===== src/rtl/alu_mdu_pkg.sv =====
// Shared decode constants, MDU state encoding and the MDU request type.
package alu_mdu_pkg;

    // Main-control ALU op classes
    localparam logic [1:0] ALUOP_ADD   = 2'b00;
    localparam logic [1:0] ALUOP_SUB   = 2'b01;
    localparam logic [1:0] ALUOP_RTYPE = 2'b10;
    localparam logic [1:0] ALUOP_MEM   = 2'b11;

    // R-type funct codes
    localparam logic [5:0] FN_ADD   = 6'b100000;
    localparam logic [5:0] FN_SUB   = 6'b100010;
    localparam logic [5:0] FN_AND   = 6'b100100;
    localparam logic [5:0] FN_OR    = 6'b100101;
    localparam logic [5:0] FN_XOR   = 6'b100110;
    localparam logic [5:0] FN_NOR   = 6'b100111;
    localparam logic [5:0] FN_SLT   = 6'b101010;
    localparam logic [5:0] FN_SLTU  = 6'b101011;
    localparam logic [5:0] FN_MFHI  = 6'b010000;
    localparam logic [5:0] FN_MFLO  = 6'b010010;
    localparam logic [5:0] FN_MULT  = 6'b011000;
    localparam logic [5:0] FN_MULTU = 6'b011001;
    localparam logic [5:0] FN_DIV   = 6'b011010;
    localparam logic [5:0] FN_DIVU  = 6'b011011;

    typedef enum logic [1:0] {IDLE, MUL, DIV, FIX} mdu_state_t;

    // funct[1] selects divide, funct[0] selects the unsigned variant
    typedef struct packed {
        logic is_div;
        logic is_signed;
    } mdu_req_t;

endpackage


===== src/rtl/alu_mdu_pipeline_mdu_iter.sv =====
// Iterative multiply/divide: WIDTH shift-add or restoring-divide steps on
// operand magnitudes, one sign fix-up cycle, then HI/LO commit.
module mdu_iter
    import alu_mdu_pkg::*;
#(
    parameter int WIDTH = 32,
    parameter int CNT_W = $clog2(WIDTH) + 1
) (
    input  logic             clk,
    input  logic             rst,
    input  logic             start,
    input  mdu_req_t         req,
    input  logic [WIDTH-1:0] a,
    input  logic [WIDTH-1:0] b,
    output logic             busy,
    output logic             done,
    output logic [WIDTH-1:0] res_lo,
    output logic [WIDTH-1:0] hi,
    output logic [WIDTH-1:0] lo
);
    mdu_state_t       state;
    logic [CNT_W-1:0] cnt;
    mdu_req_t         op_q;
    logic             neg_q, negr_q, dz_q;
    logic [WIDTH-1:0] araw_q, acc_hi, acc_lo, dvs_q;

    logic             a_neg, b_neg;
    logic [WIDTH-1:0] a_mag, b_mag;
    logic [WIDTH:0]   mul_sum, div_r, div_d;
    logic [2*WIDTH-1:0] prod, prod_fix;
    logic [WIDTH-1:0] q_fix, r_fix, res_hi;

    assign a_neg = req.is_signed & a[WIDTH-1];
    assign b_neg = req.is_signed & b[WIDTH-1];
    assign a_mag = a_neg ? -a : a;
    assign b_mag = b_neg ? -b : b;

    // One multiply step: conditionally add multiplicand into the high half
    assign mul_sum = {1'b0, acc_hi} + (acc_lo[0] ? {1'b0, dvs_q} : '0);
    // One divide step: shift next dividend bit into the partial remainder
    assign div_r   = {acc_hi, acc_lo[WIDTH-1]};
    assign div_d   = div_r - {1'b0, dvs_q};

    assign prod     = {acc_hi, acc_lo};
    assign prod_fix = neg_q ? -prod : prod;
    assign q_fix    = neg_q ? -acc_lo : acc_lo;
    assign r_fix    = negr_q ? -acc_hi : acc_hi;

    // Divide by zero bypasses the sign fix-up: LO all ones, HI the raw dividend
    always_comb begin
        if (op_q.is_div) begin
            res_lo = dz_q ? '1 : q_fix;
            res_hi = dz_q ? araw_q : r_fix;
        end else begin
            res_lo = prod_fix[WIDTH-1:0];
            res_hi = prod_fix[2*WIDTH-1:WIDTH];
        end
    end

    assign busy = (state != IDLE);
    assign done = (state == FIX);

    // Sequencer and datapath: load, iterate WIDTH times, fix-up and commit
    always_ff @(posedge clk) begin
        if (rst) begin
            state  <= IDLE;
            cnt    <= '0;
            op_q   <= '0;
            neg_q  <= 1'b0;
            negr_q <= 1'b0;
            dz_q   <= 1'b0;
            araw_q <= '0;
            acc_hi <= '0;
            acc_lo <= '0;
            dvs_q  <= '0;
            hi     <= '0;
            lo     <= '0;
        end else begin
            case (state)
                IDLE: if (start) begin
                    op_q   <= req;
                    neg_q  <= a_neg ^ b_neg;
                    negr_q <= a_neg;
                    dz_q   <= (b == '0);
                    araw_q <= a;
                    acc_hi <= '0;
                    acc_lo <= a_mag;
                    dvs_q  <= b_mag;
                    cnt    <= CNT_W'(WIDTH - 1);
                    state  <= req.is_div ? DIV : MUL;
                end
                MUL: begin
                    {acc_hi, acc_lo} <= {mul_sum, acc_lo[WIDTH-1:1]};
                    if (cnt == '0) state <= FIX;
                    else           cnt   <= cnt - 1'b1;
                end
                DIV: begin
                    if (!div_d[WIDTH]) begin
                        acc_hi <= div_d[WIDTH-1:0];
                        acc_lo <= {acc_lo[WIDTH-2:0], 1'b1};
                    end else begin
                        acc_hi <= div_r[WIDTH-1:0];
                        acc_lo <= {acc_lo[WIDTH-2:0], 1'b0};
                    end
                    if (cnt == '0) state <= FIX;
                    else           cnt   <= cnt - 1'b1;
                end
                FIX: begin
                    hi    <= res_hi;
                    lo    <= res_lo;
                    state <= IDLE;
                end
                default: state <= IDLE;
            endcase
        end
    end
endmodule


===== src/rtl/alu_mdu_pipeline.sv =====
// Execute-stage ALU: single-cycle decode with registered result, plus an
// iterative multiply/divide unit that stalls the front end via busy.
module alu_mdu_pipeline
    import alu_mdu_pkg::*;
#(
    parameter int WIDTH = 32,
    parameter int CNT_W = $clog2(WIDTH) + 1
) (
    input  logic             clk,
    input  logic             rst,
    input  logic             in_valid,
    output logic             in_ready,
    input  logic [WIDTH-1:0] a,
    input  logic [WIDTH-1:0] b,
    input  logic [1:0]       aluOP,
    input  logic [5:0]       sel,
    output logic [WIDTH-1:0] ans,
    output logic             zero,
    output logic             ovf,
    output logic             out_valid,
    output logic             busy,
    output logic [WIDTH-1:0] hi,
    output logic [WIDTH-1:0] lo
);
    logic             is_sub, ovf_raw, mdu_op, accept, done;
    logic [WIDTH-1:0] b_add, sum, ans_nx, mdu_lo;
    logic             zero_nx, ovf_nx;
    mdu_req_t         req;

    assign is_sub  = (aluOP == ALUOP_SUB) || (aluOP == ALUOP_RTYPE && sel == FN_SUB);
    assign b_add   = is_sub ? (~b + 1'b1) : b;
    assign sum     = a + b_add;
    assign ovf_raw = (a[WIDTH-1] == b_add[WIDTH-1]) && (sum[WIDTH-1] != a[WIDTH-1]);
    assign req     = '{is_div: sel[1], is_signed: ~sel[0]};

    // Single-cycle result decode; flags mdu ops so they go to the iterator
    always_comb begin
        ans_nx  = '0;
        zero_nx = 1'b0;
        ovf_nx  = 1'b0;
        mdu_op  = 1'b0;
        case (aluOP)
            ALUOP_ADD, ALUOP_MEM: begin
                ans_nx = sum;
                ovf_nx = ovf_raw;
            end
            ALUOP_SUB: begin
                ans_nx  = sum;
                ovf_nx  = ovf_raw;
                zero_nx = (sum == '0);
            end
            default: begin
                case (sel)
                    FN_ADD, FN_SUB: begin
                        ans_nx = sum;
                        ovf_nx = ovf_raw;
                    end
                    FN_AND:  ans_nx = a & b;
                    FN_OR:   ans_nx = a | b;
                    FN_XOR:  ans_nx = a ^ b;
                    FN_NOR:  ans_nx = ~(a | b);
                    FN_SLT:  ans_nx = WIDTH'($signed(a) < $signed(b));
                    FN_SLTU: ans_nx = WIDTH'(a < b);
                    FN_MFHI: ans_nx = hi;
                    FN_MFLO: ans_nx = lo;
                    FN_MULT, FN_MULTU, FN_DIV, FN_DIVU: mdu_op = 1'b1;
                    default: ans_nx = '0;
                endcase
            end
        endcase
    end

    assign in_ready = ~busy;
    assign accept   = in_valid & in_ready;

    mdu_iter #(.WIDTH(WIDTH), .CNT_W(CNT_W)) u_mdu (
        .clk    (clk),
        .rst    (rst),
        .start  (accept & mdu_op),
        .req    (req),
        .a      (a),
        .b      (b),
        .busy   (busy),
        .done   (done),
        .res_lo (mdu_lo),
        .hi     (hi),
        .lo     (lo)
    );

    // Output register: single-cycle result or mdu LO the cycle after fix-up
    always_ff @(posedge clk) begin
        if (rst) begin
            ans       <= '0;
            zero      <= 1'b0;
            ovf       <= 1'b0;
            out_valid <= 1'b0;
        end else if (accept && !mdu_op) begin
            ans       <= ans_nx;
            zero      <= zero_nx;
            ovf       <= ovf_nx;
            out_valid <= 1'b1;
        end else if (done) begin
            ans       <= mdu_lo;
            zero      <= 1'b0;
            ovf       <= 1'b0;
            out_valid <= 1'b1;
        end else begin
            out_valid <= 1'b0;
        end
    end
endmodule

===== config.mk =====
export PLATFORM = ihp-sg13g2
export DESIGN_NAME = alu_mdu_pipeline
export DESIGN_NICKNAME = d
export VERILOG_FILES = /design/src/rtl/alu_mdu_pkg.sv /design/src/rtl/alu_mdu_pipeline_mdu_iter.sv /design/src/rtl/alu_mdu_pipeline.sv
export SDC_FILE = /design/constraint.sdc
export NUM_CORES = 1
export LEC_CHECK = 0
export ABC_AREA = 1
export ABC_CLOCK_PERIOD_IN_PS = 5200
export BUFFER_PORTS_ARGS = -buffer_cell sg13g2_buf_2
export CAP_MARGIN = 25
export CORE_MARGIN = 24
export CORE_UTILIZATION = 55
export CTS_CLUSTER_SIZE = 8
export DETAILED_ROUTE_END_ITERATION = 8
export PLACE_DENSITY_LB_ADDON = 0.3
export SLEW_MARGIN = 20
export SYNTH_ARGS = -nofsm -noshare
export SYNTH_HDL_FRONTEND = slang
export SYNTH_SLANG_ARGS = --single-unit

===== constraint.sdc =====
create_clock -name clk -period 5.2 [get_ports clk]
set_clock_uncertainty 0.1 [all_clocks]
set_input_delay 0.52 -clock clk [delete_from_list [all_inputs] [get_ports clk]]
set_output_delay 0.52 -clock clk [all_outputs]
set_load 0.01 [all_outputs]

# Word-level counts from Yosys, hierarchy flattened
# Cells that the tools add are included.
[totals] reg_bits=239
[classes] addsub=10 magnitude_cmp=2 n_eq_ne=25 muxes=38 n_bitwise=12 n_reduce_logical=22
[op_table] operator="$mux W32" count=16
[op_table] operator="$pmux W32 S9" count=1
[op_table] operator="$pmux W32 S3" count=2
[op_table] operator="$neg A32 Y32" count=4
[op_table] operator="$logic_not A32 Y1" count=2
[op_table] operator="$lt A32 B32 Y1" count=2
[op_table] operator="$mux W64" count=1
[op_table] operator="$neg A64 Y64" count=1
[op_table] operator="$not A32 Y32" count=2
[op_table] operator="$eq A6 B6 Y1 const B" count=8
[op_table] operator="$eq A6 B5 Y1 const B" count=6
[op_table] operator="$add A32 B33 Y33" count=1
[op_table] operator="$sub A33 B32 Y33" count=1
[op_table] operator="$add A32 B1 Y32 const B" count=1
[op_table] operator="$add A32 B32 Y32" count=1
[op_table] operator="$and A32 B32 Y32" count=1
[op_table] operator="$or A32 B32 Y32" count=1
[op_table] operator="$xor A32 B32 Y32" count=1
[op_table] operator="$mux W6" count=2
[op_table] operator="$pmux W6 S2" count=1
[op_table] operator="$mux W1" count=11
[op_table] operator="$eq A2 B2 Y1 const B" count=4
[op_table] operator="$logic_not A6 Y1" count=1
[op_table] operator="$mux W2" count=3
[op_table] operator="21 further kinds" count=35

# Longest topological paths before layout
# Gate-level depths: netlist of the first run.
[depth] word_depth=10 depth_mapped=44 depth_no_buf=42

# Cells and area by module
# A second synthesis of the first run with hierarchy kept.
[unflattened] hier_cells=3478 hier_area_um2=40303.7
[by_module_without_submodules] mod="mdu_iter" n_inst=1 cells_each=2341 area_each_um2=29053.6 seq_area_each_um2=9993.7
[by_module_without_submodules] mod="alu_mdu_pipeline" n_inst=1 cells_each=1137 area_each_um2=11250.1 seq_area_each_um2=1714.6

# Least setup slack after synthesis of the first run
# OpenSTA, ideal clock, no wires.
[synth_path] path_type="in2reg" startpoint="in b[0]" endpoint="reg zero" setup_time_ns=0.126 arrival_time_ns=3.621 t_required_ns=4.974 setup_slack_ns=1.353 path_stages=42 cell_sequence="buf_4 -> nor2_2 -> nand3_1 -> buf_4 -> nand2b_1 -> nand2b_2 -> nor2_2 -> nand4_1 -> nor2_2 -> nand2_1 -> nor2_2 -> nand2_2 -> nor2_2 -> inv_2 -> nor3_2 -> nand2_2 -> nor2_2 -> inv_1 -> [... 6 more ...] -> nor2_2 -> nand2_2 -> nor2_2 -> nand2_2 -> xnor2_1 -> inv_1 -> a21oi_1 -> inv_1 -> nor2_1 -> nand2b_1 -> nor2_1 -> nand2_2 -> nand2_2 -> nand2_2 -> nand2_1 -> nor2b_1 -> nand2_1 -> a21oi_1"
[synth_via] elab_chain_cells=7
[synth_rtl] element="start, declared" line_no="alu_mdu_pipeline.sv:14" rtl="input logic [WIDTH-1:0] b,"
[synth_rtl] element="$not A32 Y32" line_no="alu_mdu_pipeline.sv:31" rtl="assign b_add = is_sub ? (~b + 1'b1) : b;"
[synth_rtl] element="$add A32 B1 Y32" line_no="alu_mdu_pipeline.sv:31"
[synth_rtl] element="$mux W32 (*)" line_no="alu_mdu_pipeline.sv:31"
[synth_rtl] element="$add A32 B32 Y32 (*)" line_no="alu_mdu_pipeline.sv:32" rtl="assign sum = a + b_add;"
[synth_rtl] element="$logic_not A32 Y1 (*)" line_no="alu_mdu_pipeline.sv:50" rtl="zero_nx = (sum == '0);"
[synth_rtl] element="$mux W1 (*)" line_no="alu_mdu_pipeline.sv:42" rtl="case (aluOP)"
[synth_rtl] element="$mux W1 (*)" line_no="alu_mdu_pipeline.sv:97" rtl="end else if (accept && !mdu_op) begin"
[synth_rtl] element="end signal, assigned" line_no="alu_mdu_pipeline.sv:99" rtl="zero <= zero_nx;"
[synth_rtl] element="end, declared" line_no="alu_mdu_pipeline.sv:18" rtl="output logic zero,"
# Mark *: on every way between the ends. The rest lies on a longest branch, timed or not.
# A chain may end at the register's enable or synchronous reset.

# Worst setup path in the final report of the first run
[layout_path] startpoint="reg u_mdu.acc_lo[1]" endpoint="reg u_mdu.hi[25]"
[layout_via] elab_chain_cells=3
[layout_rtl] element="start, declared" line_no="alu_mdu_pipeline_mdu_iter.sv:25" rtl="logic [WIDTH-1:0] araw_q, acc_hi, acc_lo, dvs_q;"
[layout_rtl] element="start signal, assigned" line_no="alu_mdu_pipeline_mdu_iter.sv:87" rtl="acc_lo <= a_mag;"
[layout_rtl] element="start signal, assigned" line_no="alu_mdu_pipeline_mdu_iter.sv:93" rtl="{acc_hi, acc_lo} <= {mul_sum, acc_lo[WIDTH-1:1]};"
[layout_rtl] element="start signal, assigned" line_no="alu_mdu_pipeline_mdu_iter.sv:100" rtl="acc_lo <= {acc_lo[WIDTH-2:0], 1'b1};"
[layout_rtl] element="$neg A64 Y64" line_no="alu_mdu_pipeline_mdu_iter.sv:45" rtl="assign prod_fix = neg_q ? -prod : prod;"
[layout_rtl] element="$mux W64" line_no="alu_mdu_pipeline_mdu_iter.sv:45"
[layout_rtl] element="$mux W32" line_no="alu_mdu_pipeline_mdu_iter.sv:51" rtl="if (op_q.is_div) begin"
[layout_rtl] element="end signal, assigned" line_no="alu_mdu_pipeline_mdu_iter.sv:109" rtl="hi <= res_hi;"
[layout_rtl] element="end, declared" line_no="alu_mdu_pipeline_mdu_iter.sv:18" rtl="output logic [WIDTH-1:0] hi,"
# No other way between the ends.

==> results.toml, run 1 <==
[routing]
viasPerCell = 6.61
dr_total_vias = 25600
drcViolationCount = 0
wl_per_cell_um = 29.1
drt_wl_total_um = 113000
first_pass_iters = 5
dr.first_iter.drc_count = 2391
final_antenna_net_count = 0

[cells_and_area]
multiInputGateArea_sq_um = 23300
instances_no_fill = 3876
drive_above_1_share = 0.0771
fillerInstances = 4105
area_growth_pct = 10.8
antennaDiodeCount = 0
nets = 3950
regArea_sq_um = 11700

[grt]
grt_usage = 0.141
grt_first_pass_wirelength_um = 169000
grt_use_metal3 = 0.233
antenna_found_initial = 0
metal2_usage = 0.335
grt-busiest-layer = "Metal2"
grt_max_degree = 9
grt_pass1_vias = 23900
use_metal4 = 0.00703
gr-total-overflow = 0

[worst_setup_path]
endpoint_kind = "flop"
worstPathRequired_ns = 5.26
worst_path_largest_cell_delay_ns = 0.26
critical_path_class = "flop to flop"
arrival_ns = 4.45
path_common_cell = "nor2_2"
rrSetupSlack_ns = 0.82
critPathLaunchType = "flop"
cp_slowest_cell = "dfrbpq_1"
cp_max_fo = 8

[job]
max-cap-violations = 0

[hold_path]
worst_hold_path_type = "flop to flop"

[timing]
tns_ns = 0
whs_ns = 0.191
worst_slew_pin_slew_ns = 0.697
setup_ws_ns = 0.818
drv_fanout = 0
slew_headroom = 0.722
fmax_mhz = 228
finalSetupViolCount = 0
period_needed_ns = 4.38
maxSlewViolCount = 0
fin_crit_sh = 0.843
final_hold_viol_count = 0
rsz0062_at_grt = "false"

[floorplan]
die_x_um = 317
core.rowCount = 70
initial_core_util = 0.559
fp.coreArea_sq_um = 71100
die-area_sq_um = 100000
pin_count = 176
tap_cells = 0
die_h_um = 317

[cts]
cts-root-buf = "buf_8"
cts_buffer_depth = 3
clkSinkCount = 239
insertion_delay_ns = 0.31
cts_resized = 0
cts_setup_buffers = 0
cts_tree = "built"
cts_hold_buf = 0
cts_buffers = 39
path_clk_slew_ns = 0.03
htree_levels = 3

[placed_design]
port_buffers = 175
dp.cells = 3834
dp_hpwl_um = 94000
pre_cts_ws_ns = 0.789
gp_congestion = 0.592

[synth]
synth_area_leaders = "dfrbpq_1, a21oi_1, nand2_1"
syn_avg_cell_area_sq_um = 11.4
syn_inst = 3490
ys_ff_latch = 239
syn_area_sq_um = 39800
ys_warn_count = 1
synth_top_area_cell = "dfrbpq_1"
synth.distinct_cells = 35
seq_area_frac_synth = 0.294
synth-main-ff-cell = "dfrbpq_1"
netlist.area_leader.share = 0.294

[pwr]
p_leak_nw = 1850
power_density_nw_per_um2 = 110
peakVddDrop_uv = 2870

[status]
status = "finished, final reports clean"
[through the flow]
step                      total power, mW  utilization  area [sq um]
after floorplan                      3.06            -         41500
after detailed placement             3.24        0.596         42400
after CTS                            4.83        0.619         44100
final                                4.86        0.619         44100
after global placement               3.23        0.596         42400
after global routing                 5.00        0.619         44100
[synth_stat cells (63+ instances only)]
cell type / instances
nand2_1: 506
a21oi_1: 478
inv_1: 372
nor2_1: 329
o21ai_1: 317
buf_1: 256
dfrbpq_1: 239
nand3_1: 236
a221oi_1: 124
nand2b_1: 105
xnor2_1: 94
nor3_1: 67
a22oi_1: 63
[critical path, delay by kind of cell (launching register included)]
kind	cells	cell delay [ns]
simple gates	27	2.75
buf+inv	13	0.87
flops	1	0.26
compound gates	2	0.26
[path summary, 6_finish.rpt]
kind / from / endpoint / cells past startpoint
setup / recovery: u_mdu.acc_lo[1] / u_mdu.hi[25] / 42
hold / removal: u_mdu.cnt[5] / u_mdu.cnt[5] / 1
setup reg to reg: u_mdu.acc_lo[1] / u_mdu.hi[25] / 42
hold reg to reg: u_mdu.cnt[5] / u_mdu.cnt[5] / 1
[per-layer routing]
layer   vias up  routed length, um
Metal1    12400                  -
Metal2    11700              50500
Metal3     1433              50900
Metal4       91              10400
Metal5        -                895
[layout make-up]
cell class,instances,share of cell area
Sequential cell,239,0.266
Clock inverter,1,0.000124
Tie cell,239,0.0394
Inverter,399,0.0508
Clock buffer,41,0.0378
Timing Repair Buffer,419,0.0763
Multi-Input combinational cell,2538,0.530
[kinds of logic after synthesis]
family	after synthesis	share of synthesized area
and+or+nand+nor	1426	0.296
AOI/OAI and AO/OA	998	0.249
buffers and inverters	712	0.119
DFF	239	0.294
xor gates and xnor gates	114	0.0416
other	1	0.000182
[power by group]
group	total, mW	switching, mW	internal [mW]
combinational	0.701	0.485	0.216
clock	1.62	0.595	1.02
sequential	2.55	0.0157	2.53
total	4.86	1.10	3.77
[cells in the final DEF, fill, tap and decap left out]
cell type	Yosys	layout
a21o_1	16	16
a21oi_1	478	478
a221oi_1	124	124
a22oi_1	63	63
and2_1	12	12
and3_1	4	4
and3_2	1	1
buf_1	256	243
buf_16	0	32
buf_2	41	176
buf_8	2	9
dfrbpq_1	239	239
inv_1	372	373
inv_2	24	24
inv_4	2	2
inv_8	1	1
nand2_1	506	506
nand2_2	13	13
nand2b_1	105	105
nand2b_2	3	3
nand3_1	236	236
nand3b_1	38	38
nand4_1	21	21
nor2_1	329	329
nor2_2	31	31
nor2b_1	39	39
nor3_1	67	67
nor3_2	6	6
nor4_1	12	12
nor4_2	1	1
o21ai_1	317	317
or2_1	2	2
tiehi	1	239
xnor2_1	94	94
xor2_1	20	20
[registers in the layout, indices dropped and copies added, names as in the netlist]
signal / cells
ans: 32
out_valid: 1
ovf: 1
u_mdu.acc_hi: 32
u_mdu.acc_lo: 32
u_mdu.araw_q: 32
u_mdu.cnt: 6
u_mdu.dvs_q: 32
u_mdu.dz_q: 1
u_mdu.hi: 32
u_mdu.lo: 32
u_mdu.neg_q: 1
u_mdu.negr_q: 1
u_mdu.op_q: 1
u_mdu.state: 2
zero: 1
Note: power is estimated with default switching activity, not from simulation.
==> run 2: changes to the inputs <==
--- a/config.mk
+++ b/config.mk
@@ -5,8 +5,8 @@
 export SDC_FILE = /design/constraint.sdc
 export NUM_CORES = 1
 export LEC_CHECK = 0
-export ABC_AREA = 1
-export ABC_CLOCK_PERIOD_IN_PS = 5200
+export ABC_AREA = 0
+export ABC_CLOCK_PERIOD_IN_PS = 3700
 export BUFFER_PORTS_ARGS = -buffer_cell sg13g2_buf_2
 export CAP_MARGIN = 25
 export CORE_MARGIN = 24
==> constraint.sdc (replaced) <==
create_clock -name clk -period 3.7 [get_ports clk]
set_clock_uncertainty 0.1 [all_clocks]
set_input_delay 0.37 -clock clk [delete_from_list [all_inputs] [get_ports clk]]
set_output_delay 0.37 -clock clk [all_outputs]
set_load 0.01 [all_outputs]
==> results.toml, run 2 <==
[floorplan]
tap_cells = 0
core.rowCount = 75
die-area_sq_um = 113000
die_h_um = 337
die_x_um = 337
fp.coreArea_sq_um = 81800
pin_count = 176
initial_core_util = 0.560

[synth]
synth_commonest_cells = "o21ai_1, nor2_1, nand2_1"
netlist.area_leader.share = 0.256
synth_most_common_cell = "o21ai_1"
syn_avg_cell_area_sq_um = 12.1
ys_ff_latch = 239
ys_warn_count = 1
seq_area_frac_synth = 0.256
syn_area_sq_um = 45800
synth_area_leaders = "dfrbpq_1, o21ai_1, xnor2_1"
synth_top_area_cell = "dfrbpq_1"
synth-main-ff-cell = "dfrbpq_1"
synth.distinct_cells = 39
syn_inst = 3792

[hold_path]
min-delay-start = "u_mdu.cnt[5]"
whs_path_depth = 1
worst_hold_path_type = "flop to flop"
hold_end = "u_mdu.cnt[5]"

[placed_design]
dp.cells = 4289
port_buffers = 175
gp_congestion = 0.566
dp_hpwl_um = 102000
placed_cell_area_sq_um = 49100

[timing]
final_hold_viol_count = 0
period_needed_ns = 3.62
drv_fanout = 0
fmax_mhz = 276
worst_slew_pin_slew_ns = 1.03
rsz0062_at_grt = "true"
fin_crit_sh = 0.979
maxSlewViolCount = 0
finalSetupViolCount = 0
slew_headroom = 0.588

[routing]
wl_per_cell_um = 28.6
metal4_length_um = 10500
dr_total_vias = 28400
dr_wl_metal3_um = 56600
wl_metal2_um = 57200
drcViolationCount = 0
drt_wl_total_um = 125000
viasPerCell = 6.50
final_antenna_net_count = 0
dr.first_iter.drc_count = 2469
first_pass_iters = 5

[pwr]
p_leak_nw = 2110
power_density_nw_per_um2 = 175
peakVddDrop_uv = 5400
p_total_mw = 9.01

[job]
max-cap-violations = 0

[cts]
cts_buffers = 39
cts-root-buf = "buf_16"
cts_buffer_depth = 3
cts_tree = "built"
htree_levels = 3
insertion_delay_ns = 0.27
path_clk_slew_ns = 0.02
clkSinkCount = 239

[grt]
grt_usage = 0.140
grt_first_pass_wirelength_um = 186000
antenna_found_initial = 0
gr-total-overflow = 0
grt_max_degree = 9
grt_pass1_vias = 26200

[status]
status = "finished, final reports clean"

[worst_setup_path]
endpoint_kind = "flop"
rrSetupSlack_ns = 0.17
critical_path_class = "input port to flop"
r2r-start = "u_mdu.acc_lo[0]"
cp_max_fo = 4
critPathLaunchType = "input port"
timing.rr.end = "u_mdu.hi[2]"
r2r_cells = 23
arrival_ns = 3.66
worstPathRequired_ns = 3.74

[cells_and_area]
layout_commonest_cell = "buf_1"
final_cell_mix = "buf_1, o21ai_1, nor2_1, nand2_1, a21oi_1"
drive_above_1_share = 0.0742
nets = 4442
antennaDiodeCount = 0
area_growth_pct = 12.4
instances_no_fill = 4368
design_area_sq_um = 51500
run 2: cell count changes after synthesis, sizes merged, moves of 31 or more:
cell and change:
a21oi -148, a221oi -48, a22oi +94, buf +166, inv -265, mux2 +42, nand2 -131, nand3 -151
nor2 +71, nor2b +31, nor3 +51, o21ai +185, xnor2 +205, xor2 +86
run 2: kinds of logic (layout without fill, tap and decap cells):
group	count (synthesis)	in the layout	synth area share
muxes	42	42	0.0166
DFF	239	239	0.256
buffers and inverters	613	951	0.107
xor gates and xnor gates	405	405	0.128
and+or+nand+nor	1390	1390	0.255
other	1	239	0.000158
AOI/OAI and AO/OA	1102	1102	0.237
run 2: stage by stage:
stage | utilization | TNS (ns) | hold WS (ns) | setup slack, ns
2_1_floorplan | - | 0 | 0.164 | 0.225
3_3_place_gp | 0.601 | -0.576 | 0.173 | -0.158
3_5_place_dp | 0.601 | -1.15 | 0.179 | -0.215
4_1_cts | 0.624 | 0 | 0.187 | 0.00653
5_1_grt | 0.630 | -0.286 | 0.194 | -0.0729
6_report | 0.630 | 0 | 0.192 | 0.0779
run 2: what timing repair did:
| action | CTS | global route |
|---|---|---|
| resized for setup | 0 | 46 |
| setup buffers | 0 | 37 |
| endpoints found under the setup margin | 0 | 69 |
| hold buffers | 0 | 0 |
run 2: cell type report:
type                            count  area, sq um
Clock inverter                      1         5.44
Multi-Input combinational cell   2939        29400
Inverter                          134          733
Fill cell                        4580        30300
Sequential cell                   239        11700
Tie cell                          239         1730
Clock buffer                       41         1860
Timing Repair Buffer              775         6090
run 2: worst max path at each step:
stage	startpoint	end	depth (start not counted)
after floorplan	sel[0]	ans[31]	26
after global placement	sel[0]	ans[31]	27
after detailed placement	aluOP[1]	ans[31]	28
after CTS	u_mdu.acc_lo[0]	u_mdu.hi[25]	22
after global routing	u_mdu.acc_lo[0]	u_mdu.hi[25]	22
final	b[0]	ans[31]	26
run 2: worst max-delay path, stage by stage:
cell and delay (ns):
buf_2 0.08, buf_1 0.08, nor3_1 0.30, or4_1 0.18, nand4_1 0.18, nor3_2 0.16
or3_1 0.13, a221oi_1 0.07, buf_2 0.12, a22oi_1 0.15, and3_2 0.20, o21ai_1 0.10
buf_2 0.11, nand4_1 0.06, nand3_1 0.10, a221oi_1 0.25, nor3_1 0.10, o21ai_1 0.12
buf_1 0.10, a21o_1 0.10, o21ai_1 0.07, or2_1 0.14, a21oi_2 0.09, xnor2_1 0.11
a21oi_2 0.09, nor3_2 0.09
run 2: routing by layer:
layer   part of all wire  track usage
Metal5            0.0063      0.00187
Metal4             0.084      0.00510
Metal2              0.46        0.336
Metal3              0.45        0.229
run 2: where the power goes:
part	switching [mW]	internal, mW
combinational	1.68	1.02
clock	0.869	1.61
sequential	0.106	3.73
total	2.65	6.36
